$ cat src/rtl/rv_mcop_ctl.sv
// Multi-cycle ALU op controller: launches two-cycle multiplies and iterative
// divide/sqrt ops, stalls dependent instructions and strobes the late writeback.
module rv_mcop_ctl #(
    parameter int DIV_TMO = 40
) (
    input  logic       clk,
    input  logic       reset,
    input  logic       rdy,
    input  logic       iss_vld,
    input  logic [1:0] iss_kind,
    input  logic [4:0] iss_rd,
    input  logic [4:0] rs1,
    input  logic [4:0] rs2,
    input  logic       cmpl,
    output logic       start,
    output logic       stall,
    output logic       wb_we,
    output logic [4:0] wb_rd,
    output logic       busy,
    output logic       tmo_err
);

    localparam int CW = $clog2(DIV_TMO + 1);

    typedef enum logic [1:0] {
        IDLE = 2'd0,
        MUL  = 2'd1,
        ITER = 2'd2
    } state_t;

    state_t         state_reg;
    logic [4:0]     prd_reg;
    logic [CW-1:0]  cnt_reg;
    logic           cmpl_pend_reg;
    logic           wb_we_reg;
    logic [4:0]     wb_rd_reg;
    logic           tmo_err_reg;

    logic           in_iter;
    logic           prd_nz;
    logic           is_multi;
    logic           stall_struct;
    logic           haz_raw;
    logic           haz_waw;
    logic           accept;
    logic           acc_mul;
    logic           acc_iter;
    logic           done;
    logic [CW-1:0]  cnt_inc;
    logic [4:0]     src [2];
    logic [1:0]     src_hit;

    assign in_iter  = (state_reg == ITER);
    assign prd_nz   = |prd_reg;
    assign is_multi = (iss_kind == 2'd1) || (iss_kind == 2'd2);

    assign src[0] = rs1;
    assign src[1] = rs2;

    // Decode-source comparators against the pending destination.
    generate
        for (genvar gi = 0; gi < 2; gi++) begin : g_src
            assign src_hit[gi] = (src[gi] == prd_reg);
        end
    endgenerate

    assign stall_struct = in_iter & iss_vld & is_multi;
    assign haz_raw      = in_iter & prd_nz & (|src_hit);
    assign haz_waw      = in_iter & prd_nz & iss_vld & (iss_rd == prd_reg);

    // MUL behaves like IDLE for acceptance, so only ITER blocks a new op.
    assign accept   = iss_vld & rdy & is_multi & ~stall_struct & ~in_iter;
    assign acc_mul  = accept & (iss_kind == 2'd1);
    assign acc_iter = accept & (iss_kind == 2'd2);

    // Gated by reset so an abort clears the combinational outputs at once.
    assign start = ~reset & accept;
    assign stall = ~reset & (acc_mul | stall_struct | haz_raw | haz_waw);

    assign done    = cmpl | cmpl_pend_reg;
    assign cnt_inc = cnt_reg + CW'(1);

    always_ff @(posedge clk or posedge reset) begin
        if (reset) begin
            state_reg     <= IDLE;
            prd_reg       <= 5'd0;
            cnt_reg       <= '0;
            cmpl_pend_reg <= 1'b0;
            wb_we_reg     <= 1'b0;
            wb_rd_reg     <= 5'd0;
            tmo_err_reg   <= 1'b0;
        end else begin
            wb_we_reg <= 1'b0;
            if (!rdy) begin
                // A completion arriving while frozen is remembered, not lost.
                if (in_iter && cmpl) begin
                    cmpl_pend_reg <= 1'b1;
                end
            end else begin
                case (state_reg)
                    IDLE, MUL: begin
                        if (acc_mul) begin
                            state_reg <= MUL;
                        end else if (acc_iter) begin
                            state_reg     <= ITER;
                            prd_reg       <= iss_rd;
                            cnt_reg       <= '0;
                            cmpl_pend_reg <= 1'b0;
                        end else begin
                            state_reg <= IDLE;
                        end
                    end
                    ITER: begin
                        if (done) begin
                            wb_we_reg     <= prd_nz;
                            wb_rd_reg     <= prd_reg;
                            cmpl_pend_reg <= 1'b0;
                            state_reg     <= IDLE;
                        end else begin
                            cnt_reg <= cnt_inc;
                            if (cnt_inc == CW'(DIV_TMO)) begin
                                tmo_err_reg <= 1'b1;
                                state_reg   <= IDLE;
                            end
                        end
                    end
                    default: state_reg <= IDLE;
                endcase
            end
        end
    end

    assign wb_we   = wb_we_reg;
    assign wb_rd   = wb_rd_reg;
    assign busy    = (state_reg != IDLE);
    assign tmo_err = tmo_err_reg;

endmodule

$ cat config.mk
export PLATFORM = ihp-sg13g2
export DESIGN_NAME = rv_mcop_ctl
export DESIGN_NICKNAME = d
export VERILOG_FILES = /design/src/rtl/rv_mcop_ctl.sv
export SDC_FILE = /design/constraint.sdc
export NUM_CORES = 1
export LEC_CHECK = 0
export BUFFER_PORTS_ARGS = -buffer_cell sg13g2_buf_2
export CAP_MARGIN = 10
export CORE_AREA = 20 20 83 86
export DETAILED_ROUTE_END_ITERATION = 8
export DIE_AREA = 0 0 103 106
export GPL_TIMING_DRIVEN = 0
export PLACE_DENSITY_LB_ADDON = 0.25
export SYNTH_ARGS = -nofsm -noshare
export SYNTH_HDL_FRONTEND = slang
export SYNTH_SLANG_ARGS = --single-unit
$ cat constraint.sdc
create_clock -name clk -period 2.4 [get_ports clk]
set_input_delay 0.24 -clock clk [delete_from_list [all_inputs] [get_ports clk]]
set_output_delay 0.24 -clock clk [all_outputs]
set_load 0.01 [all_outputs]
==> After elaboration in Yosys (flattened, before gate mapping) <==
Index checks and enable logic that the tools add are counted.
{ "op_classes": {"addsub": 1, "eq_ne": 16, "n_mux": 18, "bitwise_logic": 23, "n_reduce_logical": 15} }
{ "ops": {"columns": ["cell", "count"], "rows": [
  ["$mux 6", 3],
  ["$eq 5x5->1", 3],
  ["$and 1x1->1", 14],
  ["$pmux 6 s2", 1],
  ["$reduce_and 5->1", 2],
  ["$mux 1", 8],
  ["$mux 2", 4],
  ["$reduce_and 4->1", 2],
  ["$add 6x1->6 const B", 1],
  ["$eq 6x6->1 const B", 1],
  ["$ne 2x2->1 const B", 3],
  ["$ne 3x1->1 const B", 2],
  ["$ne 3x3->1 const B", 2],
  ["$reduce_bool 2->1", 3],
  ["$not 1->1", 5],
  ["$reduce_or 5->1", 1],
  ["$eq 2x1->1 const B", 2],
  ["$eq 2x2->1 const B", 2],
  ["$or 1x1->1", 4],
  ["$pmux 2 s2", 1],
  ["$reduce_or 2->1", 2],
  ["$ne 3x2->1 const B", 1],
  ["$reduce_and 3->1", 1],
  ["$logic_not 2->1", 1],
  ["4 further kinds", 4]
]} }
{ "totals": {"reg_bits": 21, "in_bits": 22, "output_inout_bits": 10, "word_cells": 80} }

==> Depth between registers and ports, before layout <==
Gate-level depths: netlist of the first run.
{ "logic_depth": {"word_depth": 11, "depth_mapped": 5, "ltp_nobuf": 5} }

==> Worst setup path after synthesis of the first run <==
No wires, ideal clock.
{ "synth_path": {"path_kind": "flip-flop to output port", "start": "register prd_reg[4]", "end": "output port stall", "arrival_ps": 846, "required_ps": 2160, "slack_ps": 1314, "stages_incl_launch_ff": 6, "path_buffers": 0, "path_cell_list": "dfrbpq_1 -> xnor2_1 -> nand3_1 -> nor4_1 -> o21ai_1 -> a221oi_1"} }
{ "synth_via": {"elab_chain_cells": 6, "elab_cells_between_ends": 12, "cone_classes": "eq/ne (3); bitwise (7); reduce/logical (2)"} }
{ "synth_rtl": {"columns": ["element", "line_no", "source"], "rows": [
  ["start: declaration", "32", "logic [4:0] prd_reg;"],
  ["start signal: assignment", "106", "prd_reg <= iss_rd;"],
  ["$eq 5x5->1 or $reduce_or 5->1 (tied branches)", "63, 54", null],
  ["$reduce_or 2->1 or $and 1x1->1 (tied branches)", "68, 69", null],
  ["$and 1x1->1, on equally long branches", "68, 69", null],
  ["$or 1x1->1 or $and 1x1->1 (tied branches)", "78, 69", null],
  ["$or 1x1->1 *", "78", "assign stall = ~reset & (acc_mul | stall_struct | haz_raw | haz_waw);"],
  ["$and 1x1->1 *", "78", null],
  ["end: declaration", "16", "output logic stall,"]
]} }
Mark *: on every way between the ends. The rest lies on a longest branch, timed or not.

==> Final worst setup path of the first run <==
Ends and elaborated chain as after synthesis.

==> results of run 1 <==
[stage by stage]
| step | util | power (W) | cells | hold WS, ns | instance area (um^2) |
|---|---|---|---|---|---|
| after CTS | 0.638 | 0.000945 | 150 | 0.189 | 2410 |
| final | 0.638 | 0.000938 | 150 | 0.200 | 2410 |
| after global routing | 0.638 | 0.000986 | 150 | 0.183 | 2410 |
| after detailed placement | 0.622 | 0.000827 | 142 | 0.285 | 2350 |
| after global placement | 0.613 | 0.000815 | 137 | 0.274 | 2310 |
| after floorplan | - | 0.000747 | 106 | 0.291 | 2030 |
[Yosys cell counts, drive strengths merged (2+ instances only)]
cell type / count
nand2: 4
a21o: 3
xor2: 12
inv: 7
o21ai: 2
mux2: 10
nor4: 6
nor2b: 3
dfrbpq: 21
nand2b: 3
xnor2: 10
nand3: 6
nor2: 9
nor3: 5
[path summary, 6_finish.rpt]
check	start	to	slack, ns	cells past startpoint
max	prd_reg[4]	stall	0.88	6
min	rdy	state_reg[0]	0.20	2
max reg2reg	state_reg[1]	prd_reg[0]	1.26	4
min reg2reg	tmo_err	tmo_err	0.30	1
max in group asynchronous	reset	cnt_reg[4]	1.72	4
min in group asynchronous	reset	state_reg[1]	0.38	3
[layout make-up]
cell class,instances,area share
plain buffers,1,0.00377
inverters,7,0.0158
clock inverters,3,0.00678
flip-flops and latches,21,0.427
repair buffers,36,0.132
multi-input cells,77,0.396
clock buffers,5,0.0188
[worst max-delay path, cell delays in order (launching register included)]
cell and delay [ns]:
dfrbpq_1 0.28, xnor2_1 0.13, nand3_1 0.11, nor4_1 0.19
o21ai_1 0.10, a221oi_1 0.15, buf_2 0.12
[routing by layer]
layer	GRT usage	vias to the layer above	share of wire
Metal5	0	-	0
Metal4	0	0	0
Metal3	0.0737	0	0.41
Metal2	0.144	356	0.59
Metal1	-	463	-
[cells by family after synthesis]
kind of cell,Yosys count,share of synthesized area
flip-flops,21,0.507
AND/OR/NAND/NOR,38,0.184
buffers and inverters,8,0.0232
multiplexers,10,0.0894
XOR/XNOR,22,0.157
AO/OA/AOI/OAI,7,0.0393
[power breakdown]
group	internal [W]	switching (W)
registers	0.000582	0.0000548
clock network	0.0000454	0.0000775
logic	0.000106	0.0000719
total	0.000734	0.000204
[placed cells by master, fill, tap and decap left out]
cell type  count
nor3_1         4
a221oi_1       1
nor2_1         7
a21o_1         3
nand3b_1       1
dfrbpq_1      21
xnor2_1       10
inv_1         10
a21oi_1        1
nand2_1        4
nor2_2         2
nor3_2         1
nor4_2         2
nand2b_1       3
mux2_1        10
nand4_1        1
nor4_1         4
nor2b_1        3
nand3_1        6
buf_1          5
o21ai_1        2
buf_2         37
xor2_1        12
==> impl_metrics.env, run 1 <==
export IMPL_leakagePower_nw=94.2
export IMPL_grtUsageTotal=0.0517
export IMPL_critPathKind="reg -> out"
export IMPL_grt_start_max_net_pins=9
export IMPL_period_needed_ns=1.52
export IMPL_ir_worst_vdd_uv=2370
export IMPL_route_metal4_wl_um=0
export IMPL_end_kind="primary output"
export IMPL_fin_crit_sh=0.635
export IMPL_synth_top_flop_cell="dfrbpq_1"
export IMPL_yosysSeqAreaShare=0.507
export IMPL_hpwl_um=3060
export IMPL_drc=0
export IMPL_drive_gt1_frac=0.280
export IMPL_grt_pass1_wl_um=5900
export IMPL_nFillCells=211
export IMPL_io_pins=32
export IMPL_gr_total_overflow=0
export IMPL_cts_buffers=5
export IMPL_wl_metal3_um=1500
export IMPL_nWellTaps=0
export IMPL_yosysTopAreaCell="dfrbpq_1"
export IMPL_tightest_slew_ns=0.246
export IMPL_grt_antenna_before_repair=0
export IMPL_syn_nets=128
export IMPL_wl_per_cell_um=24.7
export IMPL_drv_fanout=0
export IMPL_grt_pass1_vias=913
export IMPL_status="finished clean"
export IMPL_hold_violations=0
export IMPL_pre_cts_slack_ns=1.08
export IMPL_clk_latency_ns=0.21
export IMPL_seq_area_mm2=0.00103
export IMPL_die_x_um=103
export IMPL_cts_setup_buffers=0
export IMPL_syn_inst=106
export IMPL_pwr_density_cell_mw_per_mm2=389
export IMPL_ys_ff_latch=21
export IMPL_largest_reg_flops=6
export IMPL_routedLengthmetal2_um=2200
export IMPL_synth_warnings=1
export IMPL_cts_max_level=2
export IMPL_initial_core_util=0.538
export IMPL_clock_skew_ns=0.0144
export IMPL_clk_pin_slew_worst_paths_ns=0.07
export IMPL_required_ns=2.16
export IMPL_drv_cap=0
export IMPL_max_freq_mhz=657
export IMPL_ys_types=22
export IMPL_fin_tns_setup_ns=0
export IMPL_netlist_area_mm2=0.00203
export IMPL_detail_route_antenna_nets=0
export IMPL_crit_path_max_fanout=6
export IMPL_root_buffer="buf_2"
export IMPL_cts_tree="built"
export IMPL_nets=171
export IMPL_arrival_ns=1.28
export IMPL_cts_sinks=21
export IMPL_synthDominantCellAreaShare=0.507
export IMPL_rows=16
export IMPL_max_slew_margin=0.902
export IMPL_finalSetupViolCount=0
export IMPL_hp_class="in -> reg"
export IMPL_vias=819
export IMPL_areaGrowthSynthToFinish_pct=18.7
export IMPL_synth_area_leaders="dfrbpq_1 51%, mux2_1 8.9%, xor2_1 8.6%"
export IMPL_drt_pass1_iter_count=4
export IMPL_wl_um=3700
export IMPL_fin_ws_ns=0.877
export IMPL_post_cts_resized=0
export IMPL_finalMaxSlewViolations=0
export IMPL_drtIter0Drc=36
export IMPL_coreArea_mm2=0.00377
export IMPL_synth_area_per_cell_um2=19.2
export IMPL_io_buffers=31
export IMPL_die_y_um=106
export IMPL_dieArea_mm2=0.0109
export IMPL_startpoint_type="flop"
export IMPL_cts_buffer_depth=2
export IMPL_gp_congestion=0.537
export IMPL_diodes=0
export IMPL_holdBufCountCts=0
export IMPL_vias_per_cell=5.46
export IMPL_multi_input_comb_area_um2=954
export IMPL_rsz0062_at_grt="no"
Power figures use the tool's default switching activity.
==> inputs of run 2 (changes only) <==
CORE_AREA = default   (was 20 20 83 86)
CORE_MARGIN = 20   (was default)
CORE_UTILIZATION = 47   (was default)
DIE_AREA = default   (was 0 0 103 106)
clock period = 1.32 ns   (was 2.4 ns; I/O delays follow)
==> run 2 against run 1 <==
Effect of this change:
- final cell count up 4.0%
- first-iteration DRC count down 28%
- highest routed layer is now Metal4
- count of clock-buffer cells in the layout unchanged
- via count up 5.3%
- routed wire length down 0.11%
- final area up 3.5%
- non-clock buffer count up 6
- power up 86%
==> impl_metrics.env, run 2 (synthesis results as in run 1) <==
export IMPL_required_ns=1.19
export IMPL_wl_um=3690
export IMPL_clock_skew_ns=0.00761
export IMPL_period_needed_ns=1.28
export IMPL_root_buffer="buf_2"
export IMPL_arrival_ns=1.15
export IMPL_rsz0062_at_grt="yes"
export IMPL_max_slew_margin=0.900
export IMPL_grt_start_max_net_pins=9
export IMPL_critical_path_max_stage_delay_ns=0.23
export IMPL_clk_latency_ns=0.19
export IMPL_diodes=0
export IMPL_finalMaxSlewViolations=0
export IMPL_areaGrowthSynthToFinish_pct=22.8
export IMPL_grt_antenna_before_repair=0
export IMPL_hold_violations=0
export IMPL_cts_tree="built"
export IMPL_cts_buffer_depth=2
export IMPL_drv_fanout=0
export IMPL_drive_gt1_frac=0.333
export IMPL_cts_sinks=21
export IMPL_detail_route_antenna_nets=0
export IMPL_crit_buf_inv=1
export IMPL_rows=16
export IMPL_hpwl_um=2980
export IMPL_drt_pass1_iter_count=4
export IMPL_status="finished clean"
export IMPL_cts_buffers=5
export IMPL_pwr_density_cell_mw_per_mm2=699
export IMPL_die_x_um=106
export IMPL_cts_max_level=2
export IMPL_ir_worst_vdd_uv=3130
export IMPL_grt_pass1_vias=961
export IMPL_coreArea_mm2=0.00395
export IMPL_leakagePower_nw=103
export IMPL_grtUsageTotal=0.0505
export IMPL_dpl_cell_area_mm2=0.00234
export IMPL_tightest_slew_ns=0.250
export IMPL_mostFrequentLayoutCells="38 x buf_2, 16 x dfrbpq_1, 12 x xor2_1"
export IMPL_crit_path_cell_trace="xor2_1 -> nor3_2 -> nand3_1 -> a21o_1 -> a221oi_1 -> buf_2"
export IMPL_final_cell_area_mm2=0.00249
export IMPL_end_kind="primary output"
export IMPL_vias_per_cell=5.53
export IMPL_die_y_um=106
export IMPL_drc=0
export IMPL_critPathKind="reg -> out"
export IMPL_drv_cap=0
export IMPL_final_common_cell="buf_2"
export IMPL_holdBufCountCts=0
export IMPL_largest_reg_flops=6
export IMPL_critical_path_top_delay_family="compound AO/OA/AOI/OAI gates"
export IMPL_slowest_stage="dfrbpq_2"
export IMPL_grt_pass1_wl_um=5930
export IMPL_finalSetupViolCount=0
export IMPL_nWellTaps=0
export IMPL_io_pins=32
export IMPL_crit_path_max_fanout=6
export IMPL_whs_ns=0.115
export IMPL_vias=862
export IMPL_gr_total_overflow=0
export IMPL_hp_class="in -> reg"
export IMPL_dieArea_mm2=0.0112
export IMPL_nFillCells=213
export IMPL_startpoint_type="flop"
export IMPL_fin_crit_sh=0.973
export IMPL_initial_core_util=0.514
export IMPL_clk_pin_slew_worst_paths_ns=0.07
export IMPL_gp_congestion=0.518
export IMPL_ff2ff_setup_slack_ns=0.20
export IMPL_wl_per_cell_um=23.7
export IMPL_nets=177
export IMPL_max_freq_mhz=779
export IMPL_drtIter0Drc=26
export IMPL_finish_utilization=0.631
export IMPL_io_buffers=31
==> run 2: per-layer routing <==
metal / routed length [um] / share of wire / vias up / GRT usage
Metal5: 0 / 0 / - / 0
Metal4: 70 / 0.019 / 0 / 0.00133
Metal3: 1530 / 0.41 / 14 / 0.0757
Metal2: 2090 / 0.57 / 372 / 0.133
Metal1: - / - / 476 / -
==> run 2: worst reg2reg max path: stages (launching register included) <==
cell	delay [ns]
dfrbpq_1	0.22
nor4_2	0.27
buf_2	0.16
buf_1	0.18
mux2_1	0.20
==> run 2: timing repair <==
item,CTS,global route
pin swaps,1,6
setup buffers,5,2
gates resized for setup,6,4
setup endpoints to repair,1,1
==> run 2: power breakdown <==
group | switching, W | internal [W] | total [W]
Sequential | 0.0000905 | 0.00107 | 0.00116
Clock | 0.000130 | 0.0000824 | 0.000213
Combinational | 0.000155 | 0.000215 | 0.000371
Total | 0.000376 | 0.00137 | 0.00174
==> run 2: stage by stage <==
step	cells	total power, W	TNS, ns	setup slack, ns
global placement	137	0.00148	0	0.195
detailed placement	141	0.00150	0	0.108
floorplan	106	0.00136	0	0.342
global route	156	0.00183	-0.0805	-0.0805
CTS	154	0.00173	0	0.00146
finish	156	0.00174	0	0.0362
==> run 2: worst paths after layout <==
| kind | startpoint | endpoint | depth (start not counted) |
|---|---|---|---|
| worst max-delay path | prd_reg[4] | stall | 6 |
| max in group asynchronous | reset | cnt_reg[3] | 4 |
| worst min-delay path | rdy | state_reg[0] | 2 |
| min in group asynchronous | reset | wb_rd[3] | 3 |
| worst min register to register | tmo_err | tmo_err | 1 |
| worst max register to register | state_reg[1] | prd_reg[3] | 4 |
==> run 2: final cells by class <==
class | count | area [um^2] | share of cell area
sequential | 21 | 1040 | 0.416
multi-input combinational | 77 | 983 | 0.394
timing repair buffer | 42 | 363 | 0.146
clock buffer | 5 | 45.4 | 0.0182
inverter | 7 | 38.1 | 0.0153
clock inverter | 3 | 16.3 | 0.00655
buffer | 1 | 9.07 | 0.00364
==> inputs of run 3 (changes only) <==
==> constraint.sdc (replaced) <==
create_clock -name clk -period 1.32 [get_ports clk]
set_input_delay 0.198 -clock clk [delete_from_list [all_inputs] [get_ports clk]]
set_output_delay 0.198 -clock clk [all_outputs]
set_load 0.01 [all_outputs]
==> run 3 against run 2 <==
Effect of this change:
- the flow now finishes with violations (setup timing)
- first-iteration DRC count is the same
- largest power group unchanged
- final area is the same
- register-to-register slack is essentially flat
- largest cell class unchanged
- sequential share of layout area is the same
- power is essentially flat
- sequential cell count is the same
- routed wire length is essentially flat
- via count grew 0.23%
- clock skew is essentially flat
- global-route usage is essentially flat
==> impl_metrics.env, run 3 (synthesis results as in run 1) <==
export IMPL_required_ns=1.12
export IMPL_detail_route_antenna_nets=0
export IMPL_max_freq_mhz=741
export IMPL_nWellTaps=0
export IMPL_crit_end="stall"
export IMPL_drtIter0Drc=26
export IMPL_route_metal4_wl_um=51
export IMPL_max_slew_margin=0.900
export IMPL_grt_pass1_vias=966
export IMPL_crit_path_max_fanout=6
export IMPL_critPathKind="reg -> out"
export IMPL_rows=16
export IMPL_fin_crit_sh=1.02
export IMPL_final_common_cell="buf_2"
export IMPL_drv_cap=0
export IMPL_cts_max_level=2
export IMPL_dp_cells=141
export IMPL_finalSetupViolCount=1
export IMPL_drc=0
export IMPL_mostFrequentLayoutCells="38 x buf_2, 16 x dfrbpq_1, 12 x xor2_1"
export IMPL_clk_latency_ns=0.19
export IMPL_cts_tree="built"
export IMPL_wl_per_cell_um=23.7
export IMPL_dpl_cell_area_mm2=0.00234
export IMPL_largest_reg_flops=6
export IMPL_coreArea_mm2=0.00395
export IMPL_fin_ws_ns=-0.0299
export IMPL_r2r_start="state_reg[1]"
export IMPL_cts_buffer_depth=2
export IMPL_violations="setup timing"
export IMPL_fin_cells=156
export IMPL_end_kind="primary output"
export IMPL_routedLengthmetal2_um=2110
export IMPL_pre_cts_slack_ns=0.0417
export IMPL_die_y_um=106
export IMPL_wl_metal3_um=1540
export IMPL_vias_per_cell=5.54
export IMPL_gr_total_overflow=0
export IMPL_hold_violations=0
export IMPL_hpwl_um=2980
export IMPL_finish_utilization=0.631
export IMPL_drive_gt1_frac=0.333
export IMPL_cts_buffers=5
export IMPL_grt_antenna_before_repair=0
export IMPL_clock_skew_ns=0.00761
export IMPL_finalMaxSlewViolations=0
export IMPL_drt_pass1_iter_count=4
export IMPL_arrival_ns=1.15
export IMPL_cts_sinks=21
export IMPL_nets=177
export IMPL_vias=864
export IMPL_initial_core_util=0.514
export IMPL_worst_r2r_path_depth=4
export IMPL_grt_pass1_wl_um=5940
export IMPL_root_buffer="buf_2"
export IMPL_die_x_um=106
export IMPL_hp_class="in -> reg"
export IMPL_io_pins=32
export IMPL_wl_um=3700
export IMPL_final_cell_area_mm2=0.00249
export IMPL_rsz0062_at_grt="yes"
export IMPL_clk_pin_slew_worst_paths_ns=0.07
export IMPL_ff2ff_setup_slack_ns=0.19
export IMPL_worstReg2RegEnd="prd_reg[3]"
export IMPL_diodes=0
export IMPL_status="finished with violations"
export IMPL_worstSetupStartpoint="prd_reg[4]"
export IMPL_io_buffers=31
export IMPL_pwr_density_cell_mw_per_mm2=699
export IMPL_areaGrowthSynthToFinish_pct=22.8
export IMPL_grt_start_max_net_pins=9
export IMPL_gp_congestion=0.518
export IMPL_drv_fanout=0
export IMPL_startpoint_type="flop"
export IMPL_leakagePower_nw=103
export IMPL_dieArea_mm2=0.0112
export IMPL_tightest_slew_ns=0.252
export IMPL_ir_worst_vdd_uv=3130
export IMPL_period_needed_ns=1.35
export IMPL_grtUsageTotal=0.0507
-- run 3: cell counts in the layout (fill, tap and decap cells not counted) --
Identical to the previous run, type by type.
-- run 3: what timing repair did --
item | 4_1_cts | 5_1_grt
setup buffers | 5 | 2
pin swaps | 5 | 2
hold buffers | 0 | 0
cloned | 0 | 0
setup endpoints to repair | 1 | 1
resized for setup | 6 | 4
-- run 3: worst max-delay path, stage by stage, from the launching register on --
cell and delay (ns):
dfrbpq_2 0.23, xor2_1 0.11, nor3_2 0.11, nand3_1 0.10
a21o_1 0.13, a221oi_1 0.14, buf_2 0.13
-- run 3: per-stage QoR --
| stage | TNS, ns | total power [W] | hold slack, ns |
|---|---|---|---|
| final | -0.0299 | 0.00174 | 0.181 |
| after global routing | -0.147 | 0.00183 | 0.172 |
| after CTS | -0.0538 | 0.00173 | 0.174 |
| after detailed placement | 0 | 0.00150 | 0.276 |
| after global placement | 0 | 0.00148 | 0.274 |
| after floorplan | 0 | 0.00136 | 0.272 |
-- run 3: worst min path at each step --
stage / endpoint / startpoint / cells past startpoint
2_1_floorplan: state_reg[0] / rdy / 1
3_3_place_gp: tmo_err / tmo_err / 1
3_5_place_dp: tmo_err / tmo_err / 1
4_1_cts: state_reg[0] / rdy / 2
5_1_grt: prd_reg[2] / iss_rd[2] / 2
6_report: state_reg[0] / rdy / 2
-- run 3: metal layers --
metal,GRT usage,part of all wire
Metal5,0,0
Metal3,0.0767,0.42
Metal2,0.132,0.57
Metal4,0.00133,0.014
-- run 3: final cells by class --
type                    instances  area [um^2]
clock buffers                   5         45.4
flip-flops and latches         21         1040
fillers                       213         1460
multi-input cells              77          983
clock inverters                 3         16.3
inverters                       7         38.1
repair buffers                 42          363
plain buffers                   1         9.07
-- run 3: power breakdown --
| group | switching (W) | internal, W |
|---|---|---|
| clock | 0.000130 | 0.0000824 |
| sequential | 0.0000905 | 0.00107 |
| combinational | 0.000155 | 0.000215 |
